[src/rtl/priority_arbiter_8_pkg.sv]
// -----------------------------------------------------------------------------
// priority_arbiter_8_pkg
//   Shared definitions for the 8-requester priority arbiter: FSM state
//   encoding, requester count / id width, and the request-rotation helper
//   used when rotating priority is built in (macro ROUND_ROBIN_EN).
// -----------------------------------------------------------------------------
package priority_arbiter_8_pkg;

  localparam int NUM_REQ = 8;
  localparam int ID_W    = 3;

  typedef enum logic [1:0] {
    ST_IDLE  = 2'd0,
    ST_GRANT = 2'd1,
    ST_GAP   = 2'd2
  } state_e;

  // Rotates the request vector so that req[amt-1] lands on bit 7 (highest
  // priority in the pick) and req[amt] lands on bit 0 (lowest). The 3-bit
  // index addition wraps modulo 8 by construction.
  function automatic logic [NUM_REQ-1:0] rotate_req(input logic [NUM_REQ-1:0] req,
                                                    input logic [ID_W-1:0]    amt);
    logic [NUM_REQ-1:0] rot;
    rot = '0;
    for (int k = 0; k < NUM_REQ; k++) begin
      rot[k] = req[ID_W'(k) + amt];
    end
    return rot;
  endfunction

endpackage

[src/rtl/priority_arbiter_8_if.sv]
// -----------------------------------------------------------------------------
// priority_arbiter_8_if
//   Client-side bundle of the arbiter.
//     en       : arbitration enable (low = no new grants)
//     req[7:0] : request lines, held high by a client while it wants/uses
//                the resource
//     gnt[7:0] : one-hot registered grant, zero when nothing is granted
//     gnt_id   : binary index of the granted client, 0 when gnt_vld=0
//     gnt_vld  : high while a grant is active (== |gnt)
//     timeout  : one-cycle pulse when a grant is revoked by the hold limit
//   master : client side (drives en/req)
//   slave  : arbiter side (drives the grant outputs)
// -----------------------------------------------------------------------------
interface priority_arbiter_8_if;
  import priority_arbiter_8_pkg::*;

  logic               en;
  logic [NUM_REQ-1:0] req;
  logic [NUM_REQ-1:0] gnt;
  logic [ID_W-1:0]    gnt_id;
  logic               gnt_vld;
  logic               timeout;

  modport master (output en, req, input gnt, gnt_id, gnt_vld, timeout);
  modport slave  (input en, req, output gnt, gnt_id, gnt_vld, timeout);

endinterface

[src/rtl/priority_arbiter_8_prio_pick.sv]
// -----------------------------------------------------------------------------
// priority_arbiter_8_prio_pick
//   Combinational 8:3 priority pick, index 7 highest.
//     req_i[7:0] : candidate request vector
//     id_o[2:0]  : index of the highest set bit (0 when none set)
//     vld_o      : at least one bit set
// -----------------------------------------------------------------------------
module priority_arbiter_8_prio_pick
  import priority_arbiter_8_pkg::*;
(
  input  logic [NUM_REQ-1:0] req_i,
  output logic [ID_W-1:0]    id_o,
  output logic               vld_o
);

  // NOTE: every combinational output gets a default before any conditional
  // assignment so no path leaves it unassigned (which would infer a latch).
  always_comb begin
    id_o = '0;
    // Ascending scan: a later (higher) set bit overwrites a lower one.
    for (int i = 0; i < NUM_REQ; i++) begin
      if (req_i[i]) id_o = ID_W'(i);
    end
  end

  assign vld_o = |req_i;

endmodule

[src/rtl/priority_arbiter_8.sv]
// -----------------------------------------------------------------------------
// priority_arbiter_8
//   8-requester resource arbiter. Grants one client at a time, holds the grant
//   until the client drops its request or MAX_HOLD grant cycles elapse, then
//   inserts one dead (GAP) cycle before re-arbitrating.
//
//   Ports:
//     clk   : system clock, rising-edge
//     rst_n : asynchronous active-low reset
//     bus   : priority_arbiter_8_if.slave (en, req in; gnt, gnt_id, gnt_vld,
//             timeout out)
//   Parameter:
//     MAX_HOLD : max consecutive grant cycles, 0 = unlimited, legal 0..255
//   Build option:
//     ROUND_ROBIN_EN defined  -> rotating priority, (last_id-1) highest and
//                                the last released id lowest
//     ROUND_ROBIN_EN undefined -> fixed priority, req[7] highest
// -----------------------------------------------------------------------------
module priority_arbiter_8
  import priority_arbiter_8_pkg::*;
#(
  parameter int unsigned MAX_HOLD = 16
) (
  input  logic                  clk,
  input  logic                  rst_n,
  priority_arbiter_8_if.slave   bus
);

  localparam bit       TIMEOUT_EN = (MAX_HOLD != 0);
  localparam bit [7:0] HOLD_LAST  = (MAX_HOLD == 0) ? 8'd0 : 8'(MAX_HOLD - 1);

  state_e             state_q,    state_d;
  logic [7:0]         hold_cnt_q, hold_cnt_d;
  logic [ID_W-1:0]    last_id_q,  last_id_d;
  logic [NUM_REQ-1:0] gnt_q,      gnt_d;
  logic [ID_W-1:0]    gnt_id_q,   gnt_id_d;

  logic [NUM_REQ-1:0] pick_req;
  logic [ID_W-1:0]    pick_id;
  logic               pick_vld;
  logic [ID_W-1:0]    win_id;
  logic               cur_req;
  logic               hold_last;

  // ---------------------------------------------------------------------------
  // Priority selection. Rotating priority reuses the fixed pick by rotating
  // the request vector in and adding the rotation back onto the result.
  // ---------------------------------------------------------------------------
`ifdef ROUND_ROBIN_EN
  assign pick_req = rotate_req(bus.req, last_id_q);
  assign win_id   = pick_id + last_id_q;
`else
  assign pick_req = bus.req;
  assign win_id   = pick_id;
  // last_id is still tracked so both builds share one state machine.
  logic last_id_unused;
  assign last_id_unused = ^last_id_q;
`endif

  priority_arbiter_8_prio_pick u_pick (
    .req_i (pick_req),
    .id_o  (pick_id),
    .vld_o (pick_vld)
  );

  assign cur_req   = bus.req[gnt_id_q];
  assign hold_last = TIMEOUT_EN && (hold_cnt_q == HOLD_LAST);

  // ---------------------------------------------------------------------------
  // Next-state logic. Grant outputs are computed here and registered, so a
  // grant appears one cycle after the request is seen and drops on the
  // transition into GAP.
  // ---------------------------------------------------------------------------
  always_comb begin
    state_d    = state_q;
    hold_cnt_d = hold_cnt_q;
    last_id_d  = last_id_q;
    gnt_d      = gnt_q;
    gnt_id_d   = gnt_id_q;

    unique case (state_q)
      ST_IDLE, ST_GAP: begin
        state_d  = ST_IDLE;
        gnt_d    = '0;
        gnt_id_d = '0;
        if (bus.en && pick_vld) begin
          state_d    = ST_GRANT;
          gnt_d      = NUM_REQ'(1) << win_id;
          gnt_id_d   = win_id;
          hold_cnt_d = '0;
        end
      end
      ST_GRANT: begin
        // Saturate so an unlimited hold (MAX_HOLD=0) never wraps.
        hold_cnt_d = (hold_cnt_q == 8'hFF) ? hold_cnt_q : hold_cnt_q + 8'd1;
        // Release wins over timeout when both happen in the same cycle;
        // en is deliberately ignored here so a grant is never cut short.
        if (!cur_req || hold_last) begin
          state_d   = ST_GAP;
          gnt_d     = '0;
          gnt_id_d  = '0;
          last_id_d = gnt_id_q;
        end
      end
      default: begin
        state_d  = ST_IDLE;
        gnt_d    = '0;
        gnt_id_d = '0;
      end
    endcase
  end

  // NOTE: sequential state uses non-blocking assignments only, so every
  // register samples the pre-edge values regardless of statement order.
  always_ff @(posedge clk or negedge rst_n) begin
    if (!rst_n) begin
      state_q    <= ST_IDLE;
      hold_cnt_q <= '0;
      last_id_q  <= '0;
      gnt_q      <= '0;
      gnt_id_q   <= '0;
    end else begin
      state_q    <= state_d;
      hold_cnt_q <= hold_cnt_d;
      last_id_q  <= last_id_d;
      gnt_q      <= gnt_d;
      gnt_id_q   <= gnt_id_d;
    end
  end

  assign bus.gnt     = gnt_q;
  assign bus.gnt_id  = gnt_id_q;
  assign bus.gnt_vld = |gnt_q;
  // The pulse marks the final granted cycle itself, so it is decoded from the
  // live request rather than registered (a registered pulse would land in GAP).
  assign bus.timeout = (state_q == ST_GRANT) && cur_req && hold_last;

endmodule
[src/flat_wrapper.sv]
// flat-port wrapper written by rule: the top's interface ports become plain ports
module priority_arbiter_8_flat import priority_arbiter_8_pkg::*;
#(
  parameter int unsigned MAX_HOLD = 16
)
  (clk, rst_n, bus_en, bus_req, bus_gnt, bus_gnt_id, bus_gnt_vld, bus_timeout);
  priority_arbiter_8_if bus_i ();
  input  logic clk;
  input  logic rst_n;
  input wire logic [$bits(bus_i.en)-1:0] bus_en;
  input wire logic [$bits(bus_i.req)-1:0] bus_req;
  output wire logic [$bits(bus_i.gnt)-1:0] bus_gnt;
  output wire logic [$bits(bus_i.gnt_id)-1:0] bus_gnt_id;
  output wire logic [$bits(bus_i.gnt_vld)-1:0] bus_gnt_vld;
  output wire logic [$bits(bus_i.timeout)-1:0] bus_timeout;
  assign bus_i.en = bus_en;
  assign bus_i.req = bus_req;
  assign bus_gnt = bus_i.gnt;
  assign bus_gnt_id = bus_i.gnt_id;
  assign bus_gnt_vld = bus_i.gnt_vld;
  assign bus_timeout = bus_i.timeout;
  priority_arbiter_8 #(.MAX_HOLD(MAX_HOLD)) u_core (.clk(clk), .rst_n(rst_n), .bus(bus_i));
endmodule
[config.mk]
export PLATFORM = ihp-sg13g2
export DESIGN_NAME = priority_arbiter_8_flat
export DESIGN_NICKNAME = d
export VERILOG_FILES = /design/src/rtl/priority_arbiter_8_pkg.sv /design/src/rtl/priority_arbiter_8_if.sv /design/src/rtl/priority_arbiter_8_prio_pick.sv /design/src/rtl/priority_arbiter_8.sv /design/src/flat_wrapper.sv
export SDC_FILE = /design/constraint.sdc
export NUM_CORES = 1
export LEC_CHECK = 0
export ABC_AREA = 1
export BUFFER_PORTS_ARGS = -buffer_cell sg13g2_buf_2
export CAP_MARGIN = 20
export CELL_PAD_IN_SITES_DETAIL_PLACEMENT = 0
export CELL_PAD_IN_SITES_GLOBAL_PLACEMENT = 2
export CORE_MARGIN = 20
export CORE_UTILIZATION = 35
export CTS_CLUSTER_DIAMETER = 150
export DETAILED_ROUTE_END_ITERATION = 16
export PLACE_DENSITY = 0.8
export SLEW_MARGIN = 20
export SYNTH_ARGS = -nofsm -noshare
export SYNTH_HDL_FRONTEND = slang
export SYNTH_HIERARCHICAL = 1
export SYNTH_SLANG_ARGS = --single-unit
[constraint.sdc]
create_clock -name clk -period 1.85 [get_ports clk]
set_clock_uncertainty 0.15 [all_clocks]
set_input_delay 0.2775 -clock clk [delete_from_list [all_inputs] [get_ports clk]]
set_output_delay 0.2775 -clock clk [all_outputs]
set_load 0.01 [all_outputs]
==> results of run 1 <==
## flip-flops by register name, indices dropped and copies added, names as in the netlist
signal	count
u_core/bus.gnt	8
u_core/hold_cnt_q	8
u_core/bus.gnt_id	3
u_core/state_q	2
## metrics by stage
stage	util	setup slack [ps]	power, mW
2_1_floorplan	-	686	1.02
3_3_place_gp	0.409	458	1.14
3_5_place_dp	0.409	449	1.14
4_1_cts	0.424	238	1.36
5_1_grt	0.424	158	1.42
6_report	0.424	268	1.35
## cells by family (layout without fill, tap and decap cells)
kind of cell / after synthesis / count (layout)
compound gates: 8 / 8
buf+inv: 30 / 65
flops: 21 / 21
simple gates: 105 / 105
## cells in the final DEF (no fill, tap or decap)
cell type        netlist  final
sg13g2_nand2_2         9      9
sg13g2_nand3_1        18     18
sg13g2_and2_1          1      1
sg13g2_nor4_1          3      3
sg13g2_nand2b_1        8      8
sg13g2_nand4_1        19     19
sg13g2_nand2_1        35     35
sg13g2_nor2_2          4      4
sg13g2_o21ai_1         3      3
sg13g2_dfrbpq_1       21     21
sg13g2_nor2b_1         1      1
sg13g2_buf_4           1      5
sg13g2_nor3_2          1      1
sg13g2_buf_2           3     24
sg13g2_nor3_1          1      1
sg13g2_nor2_1          5      5
sg13g2_inv_2           2      2
sg13g2_a21oi_1         5      5
sg13g2_inv_1          24     27
sg13g2_buf_1           0      7
## routing by layer
metal   GRT usage  wire, um  share of wire
Metal3     0.0789      2140           0.48
Metal4          0        53          0.012
Metal5          0         0              0
Metal2      0.107      2230           0.50
## power breakdown
part           internal (mW)  switching [mW]
Clock                  0.105           0.110
Combinational          0.120           0.242
Sequential             0.727          0.0451
Total                  0.952           0.397
## how the worst min path moves through the flow
| stage | endpoint | slack, ps | cells past startpoint |
|---|---|---|---|
| detailed placement | u_core/hold_cnt_q[7] | 150 | 2 |
| finish | u_core/hold_cnt_q[7] | 150 | 1 |
| global placement | u_core/hold_cnt_q[3] | 140 | 2 |
| floorplan | u_core/hold_cnt_q[3] | 120 | 2 |
| CTS | u_core/hold_cnt_q[6] | 150 | 1 |
| global route | u_core/hold_cnt_q[7] | 150 | 1 |
## critical path, cell delays in order (launching register included)
cell and delay, ps:
sg13g2_dfrbpq_1 250, sg13g2_inv_1 110, sg13g2_nand2_1 70, sg13g2_nand3_1 70, sg13g2_nand2_1 50, sg13g2_nor2_1 40
sg13g2_nor2_2 100, sg13g2_nand2_1 90, sg13g2_nor2_1 80, sg13g2_buf_2 110
## final cells by class
class                           instances  area (sq um)
Sequential cell                        21          1030
Multi-Input combinational cell        113          1020
Fill cell                             411          3470
Timing Repair Buffer                   31           269
Clock inverter                          3          16.3
Inverter                               26           145
Clock buffer                            5          72.6
==> flow_summary.yaml, run 1 <==
setup_path:
  regToRegStartpoint: "u_core/bus.gnt_id[2]"
  worst-path-max-fanout: 6
  worst_endpoint_data_arrival_time_ps: 1150
  cp-end-kind: "output port"
  worst_setup_path_start_kind: "flop"
  regToRegEndpoint: "u_core/bus.gnt[0]"
  startpoint: "u_core/bus.gnt_id[2]"
  crit_path_end: "bus_timeout"
  required_ps: 1420
  worst_r2r_path_depth: 9
  timing.reg2reg.setup_slack_ps: 530
  setup.worst_path.class: "reg2out"
layout:
  drive_above_1_share: 0.226
  syn_to_final_growth_pct: 14.1
  finish.cell_count_without_fillers: 199
  post-route-cell-area_sq_um: 2550
  nNetsFinal: 209
  n_antenna_cell: 0
sta:
  setup_viol: 0
  slew_headroom: 0.898
  finalCritPeriodShare: 0.855
  slew_violations: 0
  finalWorstPathRequiredPeriod_ps: 1580
  final_hold_viol_count: 0
  worst_hold_slack_ps: 150
  drv_fanout: 0
  unrepaired_setup_endpoints_after_global_routing: "false"
  worstMarginPinSlew_ps: 256
  max_freq_ghz: 0.632
  timing.setup.tns_ps: 0
cts:
  clk_pin_slew_worst_paths_ps: 40
  cts-root-buf: "sg13g2_buf_4"
  cts_tree: "built"
  tritoncts.num_buffers: 5
  cts.hold.buffers_added: 0
  cts_setup_buffers: 0
  cts_resized: 0
  clock_sinks: 21
  h-tree-depth: 2
  cts_max_path_buffers: 2
  clk-insertion-delay-late_ps: 190
power:
  worst_ir_drop_on_vdd_mv: 8.60
  power-per-cell-area_nw_per_um2: 528
  leakage_nw: 221
global_route:
  number_of_global_route_vias_before_repair: 1229
  globalRouteTotalUtil: 0.0456
  wire_length_of_the_first_global_routing_pass_um: 7270
  largest_net_degree_at_the_start_of_global_routing: 9
  antenna_found_initial: 0
  global_route.overflow_total: 0
synthesis:
  combinational_family_with_the_most_area_after_synthesis: "simple AND/OR/NAND/NOR gates"
  synthesis.yosys.warnings: 5
  yosys.area_share.xor_xnor: 0
  post_synth_and_or_nand_nor_area_fraction: 0.425
  synthTopCellsByCount: "sg13g2_nand2_1 (35), sg13g2_inv_1 (24), sg13g2_dfrbpq_1 (21)"
  synth-compound-area-share: 0.0324
  synth_largest_type_area_fraction: 0.459
  synthDominantAreaCellType: "sg13g2_dfrbpq_1"
  netlist-cell-type-count: 19
  synth_top_cells_by_area: "sg13g2_dfrbpq_1 (46%), sg13g2_nand2_1 (11%), sg13g2_nand4_1 (9.2%), sg13g2_nand3_1 (7.3%), sg13g2_inv_1 (5.8%)"
  post_synth_mux_area_share: 0
  register_area_share_after_synthesis: 0.459
  commonest_register_cell_after_synthesis: "sg13g2_dfrbpq_1"
  synth.most_common_cell: "sg13g2_nand2_1"
  netlist_area_sq_um: 2240
  synth_cells: 164
  synthesis.nets: 175
  syn_area_per_cell_sq_um: 13.7
  synth.ff_latch_count: 21
drt:
  wl_um: 4420
  drt_drc_violations_left: 0
  post_drt_via_cell_ratio: 5.87
  wl_per_cell_um: 22.2
  drt_iter0_markers: 93
  drt-pass1-iter-count: 4
  route.vias.total: 1169
  drtAntennaViolNets: 0
floorplan:
  initial_utilization: 0.372
  placementRows: 20
  dieHeight_um: 120
  die-width_um: 120
  tap_cells: 0
  design.die.area_sq_um: 14400
  io_pins: 24
  area_of_the_core_sq_um: 6020
outcome:
  result_of_the_run: "completed"
place:
  gp_congestion: 0.502
  place_hpwl_um: 3460
  buffer_ports.inserted: 23
  dpl_cell_area_sq_um: 2470
  place_inst: 191
job:
  drv_cap: 0
min_path:
  hold_class: "in2async"
Power figures use the tool's default switching activity.
==> run 2: changes to the inputs <==
CORE_UTILIZATION = 37   (was 35)
PLACE_DENSITY = 0.84   (was 0.8)
==> run 2 against run 1 <==
Net effect:
- wire length is 2.7% lower
- clock-buffer cell count stayed put
- combinational power hardly changed
- power hardly changed
- via count is 1.5% lower
- worst setup slack worse by 8.3 ps
- clock power is 2% lower
- critical path depth stayed put
- final cell count is 0.50% higher
- utilization is 3.7 points higher
- critical endpoint unchanged
- largest cell class unchanged
- highest routed layer unchanged
==> flow_summary.yaml, run 2 (same netlist as run 1, synthesis figures left out) <==
drt:
  drt_drc_violations_left: 0
  drtAntennaViolNets: 0
  wl_per_cell_um: 21.5
  route.vias.total: 1152
  post_drt_via_cell_ratio: 5.76
  drt_iter0_markers: 48
  wl_um: 4300
  drt-pass1-iter-count: 4
global_route:
  globalRouteTotalUtil: 0.0459
  number_of_global_route_vias_before_repair: 1200
  largest_net_degree_at_the_start_of_global_routing: 9
  global_route.overflow_total: 0
  wire_length_of_the_first_global_routing_pass_um: 7140
  antenna_found_initial: 0
setup_path:
  worst_r2r_path_depth: 8
  crit_path_end: "bus_timeout"
  regToRegStartpoint: "u_core/bus.gnt_id[2]"
  cpMostUsedCell: "sg13g2_nand2_1"
  startpoint: "u_core/bus.gnt_id[2]"
  setup.worst_path.class: "reg2out"
  cpMaxStageDelayCell: "sg13g2_dfrbpq_1"
  critical_path.cell_chain: "inv_1 > nand2_1 > nand3_1 > nand2_1 > nor2_1 > nor2_2 > nand2_1 > nor2_1 > buf_2"
  timing.reg2reg.setup_slack_ps: 510
  regToRegEndpoint: "u_core/bus.gnt[6]"
  worst_setup_path_start_kind: "flop"
  required_ps: 1420
  cp-end-kind: "output port"
  worst-path-max-fanout: 6
  worst_endpoint_data_arrival_time_ps: 1160
  critPathMaxStageDelay_ps: 250
sta:
  setup_viol: 0
  final_hold_viol_count: 0
  worstMarginPinSlew_ps: 307
  finalCritPeriodShare: 0.860
  drv_fanout: 0
  max_freq_ghz: 0.629
  finalWorstSetupSlack_ps: 260
  unrepaired_setup_endpoints_after_global_routing: "false"
  slew_headroom: 0.878
  worst_hold_slack_ps: 152
  slew_violations: 0
  timing.setup.tns_ps: 0
  finalWorstPathRequiredPeriod_ps: 1590
power:
  power-per-cell-area_nw_per_um2: 527
  power.switching_uw: 392
  leakage_nw: 194
  worst_ir_drop_on_vdd_mv: 12.4
  totalPowerFinal_mw: 1.35
  power_switching_share: 0.291
  seqPwrFrac: 0.574
  combPwrFrac: 0.270
  internal_power_uw: 956
  p_clk_frac: 0.156
place:
  place_inst: 192
  placement.setup.worst_slack_ps: 343
  dpl_cell_area_sq_um: 2470
  gp_congestion: 0.504
  buffer_ports.inserted: 23
  place_hpwl_um: 3430
floorplan:
  initial_utilization: 0.403
  area_of_the_core_sq_um: 5550
  tap_cells: 0
  die-width_um: 118
  design.die.area_sq_um: 13900
  dieHeight_um: 118
  io_pins: 24
  placementRows: 19
layout:
  layout.cells.most_common: "sg13g2_nand2_1"
  finish.cell_count_without_fillers: 200
  commonest_non_fill_non_tap_cells_in_the_layout: "sg13g2_nand2_1 (35), sg13g2_inv_1 (27), sg13g2_buf_2 (23)"
  post-route-util: 0.461
  post-route-cell-area_sq_um: 2560
  drive_above_1_share: 0.220
  nNetsFinal: 210
  syn_to_final_growth_pct: 14.3
  n_antenna_cell: 0
cts:
  clk_pin_slew_worst_paths_ps: 40
  clk-insertion-delay-late_ps: 190
  cts_setup_buffers: 0
  cts_resized: 0
  cts-root-buf: "sg13g2_buf_4"
  clock_sinks: 21
  tritoncts.num_buffers: 5
  cts_max_path_buffers: 2
  cts_tree: "built"
  cts.hold.buffers_added: 0
  h-tree-depth: 2
job:
  drv_cap: 0
outcome:
  result_of_the_run: "completed"
min_path:
  hold_class: "in2async"
## run 2: cell types whose count changed in the layout (fill, tap and decap cells not counted), sizes merged
cell  previous run  this run
buf             36        37
## run 2: worst min path at each step
stage | from | end | slack [ps] | depth (start not counted)
after floorplan | u_core/hold_cnt_q[3] | u_core/hold_cnt_q[3] | 120 | 2
after global placement | u_core/hold_cnt_q[3] | u_core/hold_cnt_q[3] | 140 | 2
after detailed placement | u_core/hold_cnt_q[3] | u_core/hold_cnt_q[3] | 150 | 2
after CTS | rst_n | u_core/hold_cnt_q[6] | 150 | 1
after global routing | rst_n | u_core/hold_cnt_q[6] | 150 | 1
final | rst_n | u_core/hold_cnt_q[6] | 150 | 1
## run 2: worst max-delay path: cells and delay by family (launching register included)
kind / cells / cell delay (ps)
buffers and inverters: 2 / 240
flip-flops: 1 / 250
AND/OR/NAND/NOR: 7 / 480
## run 2: final cells by class
cell class,instances,area (sq um)
Fill cell,361,2990
Sequential cell,21,1030
Multi-Input combinational cell,113,1020
Timing Repair Buffer,32,274
Inverter,26,145
Clock buffer,5,72.6
Clock inverter,3,16.3
## run 2: metal layers
layer / wire [um] / GRT usage
Metal5: 0 / 0
Metal4: 21 / 0
Metal3: 2080 / 0.0832
Metal2: 2200 / 0.102
## run 2: power groups by stage
stage,Combinational (mW),Clock (mW),Sequential (mW)
final,0.364,0.211,0.773
after floorplan,0.244,0,0.777
after CTS,0.368,0.218,0.774
after detailed placement,0.367,0,0.782
after global routing,0.411,0.238,0.780
after global placement,0.364,0,0.781
